File: config.mk
export PLATFORM = asap7
export DESIGN_NAME = circle_scheduler
export DESIGN_NICKNAME = d
export VERILOG_FILES = /design/src/rtl/circle_scheduler.sv
export SDC_FILE = /design/constraint.sdc
export NUM_CORES = 1
export LEC_CHECK = 0
export BUFFER_PORTS_ARGS = -buffer_cell BUFx4_ASAP7_75t_R
export CAP_MARGIN = 10
export CORE_MARGIN = 1.2
export CORE_UTILIZATION = 30
export CORNER = TC
export DETAILED_ROUTE_END_ITERATION = 10
export PLACE_DENSITY_LB_ADDON = 0.2
export REMOVE_ABC_BUFFERS = 1
export SYNTH_ARGS = -nofsm -noshare
export SYNTH_HDL_FRONTEND = slang
export SYNTH_SLANG_ARGS = --single-unit
File: constraint.sdc
# times in ps, capacitances in fF
create_clock -name clk -period 536 [get_ports clk]
set_input_delay 53.6 -clock clk [delete_from_list [all_inputs] [get_ports clk]]
set_output_delay 53.6 -clock clk [all_outputs]
set_load 0.5 [all_outputs]
File: src/rtl/circle_scheduler.sv
// -----------------------------------------------------------------------------
// circle_scheduler
//
// Queues circle-draw requests from the GUI command logic in a DEPTH-entry FIFO
// and issues them one at a time to the circle engine over its start/done
// handshake. The engine parameters are held stable for the whole draw.
//
// Ports
//   clk, rst_n           rising-edge clock, asynchronous active-low reset
//   cmd_valid/cmd_ready  request handshake (ready = !full && !flush)
//   cmd_cx/cy/radius/colour  request payload
//   flush                discard every queued, not-yet-issued request
//   eng_start/eng_done   engine handshake
//   eng_cx/cy/radius/colour  parameters of the draw in progress
//   busy                 scheduler is not idle
//   pending              queued requests, excluding the one being drawn
//   drawn_count          completed draws, wraps modulo 2^CNT_W
// -----------------------------------------------------------------------------
module circle_scheduler #(
    parameter int unsigned DEPTH = 4,
    parameter int unsigned CNT_W = 16
) (
    input  logic                     clk,
    input  logic                     rst_n,
    input  logic                     cmd_valid,
    output logic                     cmd_ready,
    input  logic [7:0]               cmd_cx,
    input  logic [6:0]               cmd_cy,
    input  logic [7:0]               cmd_radius,
    input  logic [2:0]               cmd_colour,
    input  logic                     flush,
    output logic                     eng_start,
    input  logic                     eng_done,
    output logic [7:0]               eng_cx,
    output logic [6:0]               eng_cy,
    output logic [7:0]               eng_radius,
    output logic [2:0]               eng_colour,
    output logic                     busy,
    output logic [$clog2(DEPTH):0]   pending,
    output logic [CNT_W-1:0]         drawn_count
);

    localparam int unsigned AW = $clog2(DEPTH);
    localparam int unsigned PW = AW + 1;
    localparam int unsigned EW = 8 + 7 + 8 + 3;

    typedef logic [EW-1:0] entry_t;

    typedef enum logic [1:0] {
        ST_IDLE  = 2'd0,
        ST_RUN   = 2'd1,
        ST_DRAIN = 2'd2
    } state_t;

    // -------------------------------------------------------------------------
    // FIFO storage and pointers
    // -------------------------------------------------------------------------
    entry_t         mem_q [DEPTH];
    logic [PW-1:0]  wr_ptr_q, wr_ptr_d;
    logic [PW-1:0]  rd_ptr_q, rd_ptr_d;
    logic [PW-1:0]  fill;
    logic           full;
    logic           push;
    logic           pop;
    entry_t         head;
    entry_t         cmd_entry;

    // -------------------------------------------------------------------------
    // Control and engine-side registers
    // -------------------------------------------------------------------------
    state_t             state_q, state_d;
    logic               eng_start_q, eng_start_d;
    logic               busy_q, busy_d;
    entry_t             eng_q, eng_d;
    logic [CNT_W-1:0]   drawn_q, drawn_d;

    // Pointers carry one extra wrap bit so full and empty are distinguishable.
    assign fill      = wr_ptr_q - rd_ptr_q;
    assign full      = (fill == PW'(DEPTH));
    assign cmd_ready = !full && !flush;
    assign pending   = fill;

    assign push      = cmd_valid && cmd_ready;
    assign pop       = (state_q == ST_IDLE) && (fill != '0) && !flush;

    assign cmd_entry = {cmd_cx, cmd_cy, cmd_radius, cmd_colour};
    assign head      = mem_q[rd_ptr_q[AW-1:0]];

    always_comb begin
        wr_ptr_d = wr_ptr_q;
        rd_ptr_d = rd_ptr_q;
        if (flush) begin
            wr_ptr_d = '0;
            rd_ptr_d = '0;
        end else begin
            wr_ptr_d = wr_ptr_q + PW'(push);
            rd_ptr_d = rd_ptr_q + PW'(pop);
        end
    end

    always_ff @(posedge clk or negedge rst_n) begin
        if (!rst_n) begin
            wr_ptr_q <= '0;
            rd_ptr_q <= '0;
        end else begin
            wr_ptr_q <= wr_ptr_d;
            rd_ptr_q <= rd_ptr_d;
        end
    end

    // Storage needs no reset: an entry is only read after it has been written.
    always_ff @(posedge clk) begin
        if (push) begin
            mem_q[wr_ptr_q[AW-1:0]] <= cmd_entry;
        end
    end

    // -------------------------------------------------------------------------
    // Issue FSM
    // -------------------------------------------------------------------------
    always_comb begin
        state_d = state_q;
        eng_d   = eng_q;
        drawn_d = drawn_q;

        unique case (state_q)
            ST_IDLE: begin
                // A done still high here is stale and deliberately ignored.
                if (pop) begin
                    eng_d   = head;
                    state_d = ST_RUN;
                end
            end
            ST_RUN: begin
                if (eng_done) begin
                    drawn_d = drawn_q + CNT_W'(1);
                    state_d = ST_DRAIN;
                end
            end
            ST_DRAIN: begin
                // Wait for the engine to return to its init state before the
                // next start, otherwise the old done would end the next draw.
                if (!eng_done) begin
                    state_d = ST_IDLE;
                end
            end
            default: begin
                state_d = ST_IDLE;
            end
        endcase

        // Outputs are registered from the next state so they change exactly
        // with the state transition.
        eng_start_d = (state_d == ST_RUN);
        busy_d      = (state_d != ST_IDLE);
    end

    always_ff @(posedge clk or negedge rst_n) begin
        if (!rst_n) begin
            state_q     <= ST_IDLE;
            eng_start_q <= 1'b0;
            busy_q      <= 1'b0;
            eng_q       <= '0;
            drawn_q     <= '0;
        end else begin
            state_q     <= state_d;
            eng_start_q <= eng_start_d;
            busy_q      <= busy_d;
            eng_q       <= eng_d;
            drawn_q     <= drawn_d;
        end
    end

    assign eng_start   = eng_start_q;
    assign busy        = busy_q;
    assign drawn_count = drawn_q;
    assign {eng_cx, eng_cy, eng_radius, eng_colour} = eng_q;

endmodule

==> impl_metrics.json, run 1 <==
{
  "clk_pin_slew_ps": 17,
  "gp_congestion": 0.534,
  "dpl_cell_area_um2": 114,
  "cts-root-buf": "BUFx4",
  "tightestPinTransition_ps": 146,
  "grt_max_degree": 82,
  "ant_nets": 0,
  "wirelength_um": 1980,
  "fin_area_um2": 123,
  "post-route-period-util_pct": 76.8,
  "dieArea_um2": 436,
  "antenna_cells": 0,
  "synth_seq_area_share_pct": 48.5,
  "multi_input_area_um2": 44.7,
  "insertion_delay_ps": 87,
  "io_pins": 79,
  "grt.overflow.total": 0,
  "finalHoldViolCount": 0,
  "numCtsBuffers": 17,
  "rr_endpoint": "mem_q[0][11]$_DFFE_PP_",
  "yosys_warnings": 1,
  "max_freq_mhz": 2430,
  "period_minus_slack_ps": 412,
  "p_leak_nw": 101,
  "cts_tree": "done",
  "rrSetupSlack_ps": 128,
  "slew-limit-headroom_pct": 54.5,
  "wl_per_cell_um": 1.91,
  "clkSinkCount": 155,
  "drt-initial-drc-count": 133,
  "fp.coreArea_um2": 333,
  "grt_pass1_wl_um": 3090,
  "final_cell_mix": "132 x NAND2x1, 107 x OA21x2, 104 x DFFHQNx1",
  "numPortBuffers": 78,
  "fill_cells": 1631,
  "slew_violations": 0,
  "drive_gt1_share_pct": 41.0,
  "avgViaCountPerCell": 6.32,
  "required_ps": 482,
  "ys_ff_latch": 155,
  "fin_skew_ps": 5.68,
  "vias": 6541,
  "cts-resized-gates": 0,
  "synthTopCellsByArea": "DFFHQNx1 30%, DFFASRHQNx1 19%, NAND2x1 11%",
  "r2r_start": "wr_ptr_q[1]$_DFF_PN0_",
  "setup_tns_ps": 0,
  "rows": 67,
  "worstHoldPathType": "input pin to asynchronous set/reset pin",
  "crit_type": "flip-flop to output pin",
  "cp-start-kind": "flip-flop",
  "die_h_um": 20.9,
  "path_cells": "BUFx6f, XNOR2x2, AND2x2, AOI21x1, BUFx4",
  "status": "complete, no violations",
  "final_util_pct": 36.9,
  "cts_max_level": 4,
  "regArea_um2": 49.7,
  "cap_violations": 0,
  "clockBufferDepth": 2,
  "die_x_um": 20.9,
  "crit_arrival_ps": 358,
  "rr_worst_depth": 9,
  "dp_hpwl_um": 1270,
  "cp-end-kind": "output pin",
  "synth.distinct_cells": 25,
  "slowest_stage": "DFFASRHQNx1",
  "synth_top_area_share_pct": 29.6,
  "setup_viol": 0,
  "synth.largest_area_cell": "DFFHQNx1",
  "grt_pass1_vias": 5922,
  "netlist_area_um2": 102,
  "peakVddDrop_v": 0.00258,
  "avgSynthCellArea_um2": 0.137,
  "track_usage_pct": 5.63,
  "nNetsFinal": 920,
  "worstPathMaxFanout": 81,
  "drc_errors": 0,
  "synth_cells": 750,
  "powerDensity_nw_per_um2": 13500,
  "layout_commonest_cell": "NAND2x1",
  "area_delta_synth_final_pct": 20.0,
  "critical_path.max_stage_delay_ps": 67,
  "dr.pass1.iters": 4,
  "rsz0062_at_grt": "false",
  "initial_utilization_pct": 30.8
}
-- power by group --
part	internal, W	switching, W
registers	0.000577	0.000105
logic	0.000375	0.000246
clock network	0.000202	0.000151
-- final cells by class --
type,count,share of cell area [%]
clock buffers,22,3.92
clock inverters,10,1.53
inverters,105,3.76
multi-input cells,440,36.3
flip-flops and latches,155,40.4
well taps,134,3.18
tie cells,51,1.81
repair buffers,118,9.11
-- metal layers --
layer	wire length, um	part of all wire [%]	global-route usage [%]	vias to the layer above
M4	117	5.9	1.93	52
M3	876	44	10.1	199
M6	0	0	0	0
M5	48	2.4	1.58	0
M1	-	-	-	2645
M2	937	47	14.0	3645
M7	0	0	0	-
-- sequential cells by signal (all words and copies together), names as in the netlist --
name         count
mem_q          104
wr_ptr_q         3
state_q          2
drawn_count     16
busy             1
rd_ptr_q         3
eng_q           26
-- worst max-delay path, delay by kind of cell (launching register included) --
| kind | cells | cell delay [ps] |
|---|---|---|
| AND/OR/NAND/NOR | 1 | 33 |
| AO/OA/AOI/OAI | 1 | 15 |
| flip-flops | 1 | 67 |
| XOR/XNOR | 1 | 56 |
| buffers and inverters | 2 | 80 |
-- metrics by stage --
step	setup slack (ps)	power, W	hold WS [ps]	cells
finish	124	0.00166	3.18	1035
global route	103	0.00172	0.927	1035
CTS	121	0.00167	0.858	1034
detailed placement	132	0.00132	58.5	974
global placement	137	0.00132	58.2	974
floorplan	-395	0.00118	32.4	751
-- cell usage after synthesis, drive strengths merged --
master and number:
NAND2 132, OR2 2, OAI21 2, AOI21 29
AO21 35, OA21 107, XNOR2 19, AOI211 2
XOR2 1, AO31 1, NOR2 7, BUF 49
OR3 8, DFFHQN 104, AND4 1, FA 1
OR4 6, OA211 52, AND2 31, TIEHI 1
INV 105, OR5 4, DFFASRHQN 51
-- timing repair --
item	in CTS	in global routing
hold buffers	28	1
setup buffers	0	0
endpoints found under the hold margin	136	4
-- how the worst max path moves through the flow --
stage | start | endpoint | depth (start not counted)
3_5_place_dp | wr_ptr_q[0]$_DFF_PN0_ | mem_q[0][2]$_DFFE_PP_ | 9
5_1_grt | rd_ptr_q[0]$_DFF_PN0_ | cmd_ready | 5
4_1_cts | wr_ptr_q[0]$_DFF_PN0_ | cmd_ready | 7
2_1_floorplan | rd_ptr_q[0]$_DFF_PN0_ | wr_ptr_q[2]$_DFF_PN0_ | 9
3_3_place_gp | wr_ptr_q[0]$_DFF_PN0_ | mem_q[2][10]$_DFFE_PP_ | 9
6_report | rd_ptr_q[0]$_DFF_PN0_ | cmd_ready | 5
-- logic make-up (layout without fill, tap and decap cells) --
logic type / count (synthesis) / after routing / share of synthesized area, %
AND/OR/NAND/NOR: 191 / 191 / 16.5
XOR/XNOR: 20 / 20 / 3.14
buffers and inverters: 154 / 255 / 7.98
AO/OA/AOI/OAI: 228 / 228 / 23.7
flip-flops: 155 / 155 / 48.5
adder cells (fa/ha/maj): 1 / 1 / 0.199
other: 1 / 51 / 0.0427
Power figures use the tool's default switching activity.
==> inputs of run 2 (changes only) <==
==> constraint.sdc (replaced) <==
# times in ps, capacitances in fF
create_clock -name clk -period 397 [get_ports clk]
set_input_delay 39.7 -clock clk [delete_from_list [all_inputs] [get_ports clk]]
set_output_delay 39.7 -clock clk [all_outputs]
set_load 0.5 [all_outputs]
==> run 2 against run 1 <==
Against the previous run: final area grew 0.78%; highest routed layer unchanged; critical path depth grew 3; sequential share of layout area shrank 0.31 points; combinational power grew 38%; wire length grew 1.1%.
==> impl_metrics.json, run 2 (same netlist as run 1, synthesis figures left out) <==
{
  "dpl_cell_area_um2": 115,
  "grt_pass1_vias": 5962,
  "antenna_cells": 0,
  "status": "complete, no violations",
  "cts_max_level": 4,
  "cts_tree": "done",
  "busiest_layer": "M2",
  "setup_viol": 0,
  "cts-root-buf": "BUFx4",
  "worstPathMaxFanout": 6,
  "rows": 67,
  "m3_usage_pct": 9.91,
  "dp_hpwl_um": 1260,
  "setup_tns_ps": 0,
  "slew-limit-headroom_pct": 27.1,
  "fp.coreArea_um2": 333,
  "cp-start-kind": "flip-flop",
  "cp-end-kind": "output pin",
  "cp.buffers_inverters": 4,
  "slowest_stage": "DFFASRHQNx1",
  "finalHoldViolCount": 0,
  "gp_congestion": 0.534,
  "fin_ws_ps": 13.7,
  "area_delta_synth_final_pct": 21.0,
  "crit_type": "flip-flop to output pin",
  "p_leak_nw": 103,
  "die_h_um": 20.9,
  "drc_errors": 0,
  "die_x_um": 20.9,
  "critical_path.max_stage_delay_ps": 65,
  "route.m4.wl_um": 123,
  "period_minus_slack_ps": 383,
  "wl_m3_um": 871,
  "vias": 6671,
  "numCtsBuffers": 17,
  "layout_commonest_cell": "NAND2x1",
  "largest_reg_flops": 104,
  "pre_cts_slack_ps": 35.8,
  "grt.overflow.total": 0,
  "peakVddDrop_v": 0.00395,
  "wirelength_um": 2000,
  "clkSinkCount": 155,
  "fin_skew_ps": 5.70,
  "required_ps": 357,
  "m2_usage_pct": 14.7,
  "max_freq_mhz": 2610,
  "drt-initial-drc-count": 118,
  "numPortBuffers": 78,
  "path_cells": "INVx2, NAND2x1, FAx1, XNOR2x2, XOR2x2, INVx3, BUFx6f, BUFx4",
  "powerDensity_nw_per_um2": 18000,
  "ant_nets": 0,
  "track_usage_pct": 5.63,
  "worstHoldPathType": "input pin to asynchronous set/reset pin",
  "insertion_delay_ps": 85,
  "grt_max_degree": 81,
  "dieArea_um2": 436,
  "slew_violations": 0,
  "critPathTopFamily": "XOR/XNOR gates",
  "post-route-period-util_pct": 96.6,
  "dr.pass1.iters": 3,
  "clockBufferDepth": 2,
  "gr-usage-m4_pct": 1.86,
  "initial_utilization_pct": 30.8,
  "wl_m2_um": 967,
  "grt_pass1_wl_um": 3130,
  "avgViaCountPerCell": 6.33,
  "final_cell_mix": "132 x NAND2x1, 107 x OA21x2, 104 x DFFHQNx1",
  "nNetsFinal": 939,
  "drive_gt1_share_pct": 42.3,
  "tightestPinTransition_ps": 233,
  "wl_per_cell_um": 1.90,
  "fin_area_um2": 124,
  "final_util_pct": 37.2,
  "cap_violations": 0,
  "crit_arrival_ps": 344,
  "io_pins": 79,
  "clk_pin_slew_ps": 16
}
==> run 2: stage by stage <==
step / power (W) / std cells / hold slack [ps]
2_1_floorplan: 0.00159 / 751 / 18.5
3_3_place_gp: 0.00179 / 980 / 58.0
3_5_place_dp: 0.00179 / 980 / 58.5
4_1_cts: 0.00225 / 1047 / 0.140
5_1_grt: 0.00232 / 1054 / 0.295
6_report: 0.00223 / 1054 / 0.538
==> run 2: worst paths after layout <==
kind	from	to	slack (ps)	depth (start not counted)
max in group asynchronous	rst_n	eng_q[25]$_DFFE_PN0P_	301	4
worst min-delay path	rst_n	drawn_count[11]$_DFFE_PN0P_	0.5	3
worst max-delay path	rd_ptr_q[0]$_DFF_PN0_	pending[2]	14	8
worst max register to register	rd_ptr_q[0]$_DFF_PN0_	mem_q[3][10]$_DFFE_PP_	34	11
min in group clk	cmd_cx[6]	mem_q[1][24]$_DFFE_PP_	5	3
worst min register to register	eng_q[22]$_DFFE_PN0P_	eng_q[22]$_DFFE_PN0P_	57	1
==> run 2: layer usage <==
layer | vias up | part of all wire (%)
M7 | - | 0
M5 | 0 | 1.8
M2 | 3737 | 48
M3 | 212 | 44
M4 | 39 | 6.2
M6 | 0 | 0
M1 | 2683 | -
==> run 2: area by class of cell <==
| cell class | instances | area (um^2) |
|---|---|---|
| fillers | 1622 | 209 |
| repair buffers | 137 | 13.0 |
| clock buffers | 24 | 4.81 |
| tie cells | 51 | 2.23 |
| flip-flops and latches | 155 | 49.7 |
| well taps | 134 | 3.91 |
| inverters | 105 | 4.65 |
| clock inverters | 8 | 1.02 |
| multi-input cells | 440 | 44.7 |
==> run 2: worst register-to-register path, delay by kind of cell (launching register included) <==
family                   cells  stage delay (ps)
AO/OA/AOI/OAI                2               51
XOR/XNOR                     2               81
adder cells (fa/ha/maj)      1               27
buffers and inverters        4               82
flip-flops                   1               65
AND/OR/NAND/NOR              2               45
==> run 2: what timing repair did <==
item,4_1_cts,5_1_grt
setup endpoints to repair,1,1
hold endpoints to repair,163,15
setup buffers,1,2
pin swaps,0,2
hold buffers,34,5
resized for setup,1,1
==> run 2: where the power goes <==
part / switching [W] / internal [W] / total, W
registers: 0.000141 / 0.000780 / 0.000922
clock network: 0.000192 / 0.000262 / 0.000454
logic: 0.000338 / 0.000519 / 0.000858
==> inputs of run 3 (changes only) <==
--- a/config.mk
+++ b/config.mk
@@ -11,7 +11,7 @@
 export CORE_UTILIZATION = 30
 export CORNER = TC
 export DETAILED_ROUTE_END_ITERATION = 10
-export PLACE_DENSITY_LB_ADDON = 0.2
+export PLACE_DENSITY_LB_ADDON = 0.1
 export REMOVE_ABC_BUFFERS = 1
 export SYNTH_ARGS = -nofsm -noshare
 export SYNTH_HDL_FRONTEND = slang
==> constraint.sdc (replaced) <==
# times in ps, capacitances in fF
create_clock -name clk -period 430 [get_ports clk]
set_input_delay 43 -clock clk [delete_from_list [all_inputs] [get_ports clk]]
set_output_delay 43 -clock clk [all_outputs]
set_load 0.5 [all_outputs]
==> run 3 against run 2 <==
Against the previous run: flip-flop and latch count is the same; largest cell class unchanged; largest power group unchanged; global-route usage grew 0.44 points; wire length grew 6.2%; critical path type unchanged.
==> impl_metrics.json, run 3 (same netlist as run 1, synthesis figures left out) <==
{
  "intPower_w": 0.00145,
  "slowest_stage": "DFFASRHQNx1",
  "hold_ws_ps": 6.90,
  "setup_viol": 0,
  "p_leak_nw": 102,
  "critical_path.max_stage_delay_ps": 69,
  "rrSetupSlack_ps": 50,
  "drc_errors": 0,
  "required_ps": 387,
  "cp.buffers_inverters": 3,
  "critPathTopFamily": "XOR/XNOR gates",
  "worstPathMaxFanout": 8,
  "fp.coreArea_um2": 333,
  "numPortBuffers": 78,
  "cp-end-kind": "output pin",
  "drt-initial-drc-count": 132,
  "final_cell_mix": "132 x NAND2x1, 107 x OA21x2, 104 x DFFHQNx1",
  "die_x_um": 20.9,
  "rr_endpoint": "mem_q[0][9]$_DFFE_PP_",
  "rsz0062_at_grt": "false",
  "grt.overflow.total": 0,
  "post-route-period-util_pct": 93.9,
  "period_minus_slack_ps": 404,
  "numCtsBuffers": 17,
  "busiest_layer": "M2",
  "slew_violations": 0,
  "max_freq_mhz": 2480,
  "switchingPower_w": 0.000616,
  "m2_usage_pct": 14.9,
  "path_cells": "INVx1, FAx1, XNOR2x2, XOR2x2, INVx2, AOI21x1, BUFx4",
  "swShare_pct": 29.9,
  "grt_pass1_vias": 6261,
  "grt_max_degree": 81,
  "largest_reg_flops": 104,
  "clk_pin_slew_ps": 17,
  "fin_ws_ps": 26.1,
  "hold_depth": 3,
  "initial_utilization_pct": 30.8,
  "nNetsFinal": 925,
  "clkSinkCount": 155,
  "gr-usage-m4_pct": 1.92,
  "wl_per_cell_um": 2.04,
  "dp_hpwl_um": 1300,
  "fin_skew_ps": 6.73,
  "dieArea_um2": 436,
  "cts_tree": "done",
  "rows": 67,
  "crit_arrival_ps": 361,
  "cts-root-buf": "BUFx4",
  "status": "complete, no violations",
  "crit_type": "flip-flop to output pin",
  "hold_path_end": "mem_q[1][5]$_DFFE_PP_",
  "pwr-share-seq_pct": 41.3,
  "cp-start-kind": "flip-flop",
  "track_usage_pct": 6.07,
  "ant_nets": 0,
  "comb_power_share_pct": 38.1,
  "gp_congestion": 0.552,
  "vias": 6713,
  "peakVddDrop_v": 0.00344,
  "dr.pass1.iters": 3,
  "slew-limit-headroom_pct": 22.1,
  "area_delta_synth_final_pct": 19.7,
  "io_pins": 79,
  "antenna_cells": 0,
  "r2r_start": "wr_ptr_q[1]$_DFF_PN0_",
  "hold_start": "cmd_radius[2]",
  "rr_worst_depth": 9,
  "clockBufferDepth": 2,
  "cts_max_level": 4,
  "grt_pass1_wl_um": 3340,
  "worstHoldPathType": "input pin to flip-flop",
  "powerDensity_nw_per_um2": 16800,
  "wirelength_um": 2120,
  "layout_commonest_cell": "NAND2x1",
  "cts-resized-gates": 0,
  "clockPowerShare_pct": 20.5,
  "avgViaCountPerCell": 6.45,
  "tightestPinTransition_ps": 249,
  "total_power_w": 0.00206,
  "drive_gt1_share_pct": 41.3,
  "insertion_delay_ps": 86,
  "finalHoldViolCount": 0,
  "die_h_um": 20.9,
  "pre_cts_slack_ps": 45.5,
  "m3_usage_pct": 11.4,
  "cap_violations": 0
}
==> run 3: changes by cell type in the layout (fill, tap and decap cells not counted), sizes merged <==
cell / before / now
BUF: 161 / 150
CKINVDC: 1 / 0
INV: 112 / 110
==> run 3: metal layers <==
| layer | routed length (um) | vias up |
|---|---|---|
| M7 | 0 | - |
| M3 | 979 | 239 |
| M2 | 979 | 3777 |
| M1 | - | 2655 |
| M4 | 121 | 42 |
| M6 | 0 | 0 |
| M5 | 43 | 0 |
==> run 3: final cells by class <==
type                    instances  area (um^2)
clock buffers                  27         5.21
clock inverters                 5        0.467
fillers                      1620          210
inverters                     105         4.62
multi-input cells             440         44.7
flip-flops and latches        155         49.7
well taps                     134         3.91
tie cells                      51         2.23
repair buffers                123         11.9
==> run 3: tightest hold or removal path, stage by stage <==
cell and delay (ps):
BUFx2 15, BUFx4 26, OA21x2 24
==> run 3: timing repair <==
item,4_1_cts,5_1_grt
hold buffers,32,1
setup endpoints to repair,0,0
setup buffers,0,0
hold endpoints to repair,162,2
==> run 3: how the worst max path moves through the flow <==
stage                     startpoint                    end  slack (ps)  depth (start not counted)
2_1_floorplan  rd_ptr_q[0]$_DFF_PN0_  wr_ptr_q[2]$_DFF_PN0_        -501                          9
3_3_place_gp   rd_ptr_q[1]$_DFF_PN0_  eng_q[11]$_DFFE_PN0P_          46                          6
3_5_place_dp   rd_ptr_q[1]$_DFF_PN0_  eng_q[18]$_DFFE_PN0P_          46                          6
4_1_cts        wr_ptr_q[1]$_DFF_PN0_              cmd_ready          21                          7
5_1_grt        wr_ptr_q[1]$_DFF_PN0_              cmd_ready           8                          7
6_report       wr_ptr_q[1]$_DFF_PN0_              cmd_ready          26                          7
==> run 3: stage by stage <==
step | setup TNS [ps] | util (%) | instance area [um^2] | cells
final | 0 | 36.8 | 123 | 1040
after CTS | 0 | 36.8 | 123 | 1039
after floorplan | -63097 | - | 101 | 751
after global routing | 0 | 36.8 | 123 | 1040
after global placement | 0 | 34.4 | 115 | 975
after detailed placement | 0 | 34.4 | 115 | 975
==> run 3: power groups by stage <==
stage	Clock (W)	Sequential [W]	Combinational, W
floorplan	0	0.000878	0.000594
global placement	0	0.000867	0.000783
detailed placement	0	0.000867	0.000789
CTS	0.000430	0.000854	0.000797
global route	0.000443	0.000865	0.000837
finish	0.000424	0.000852	0.000786
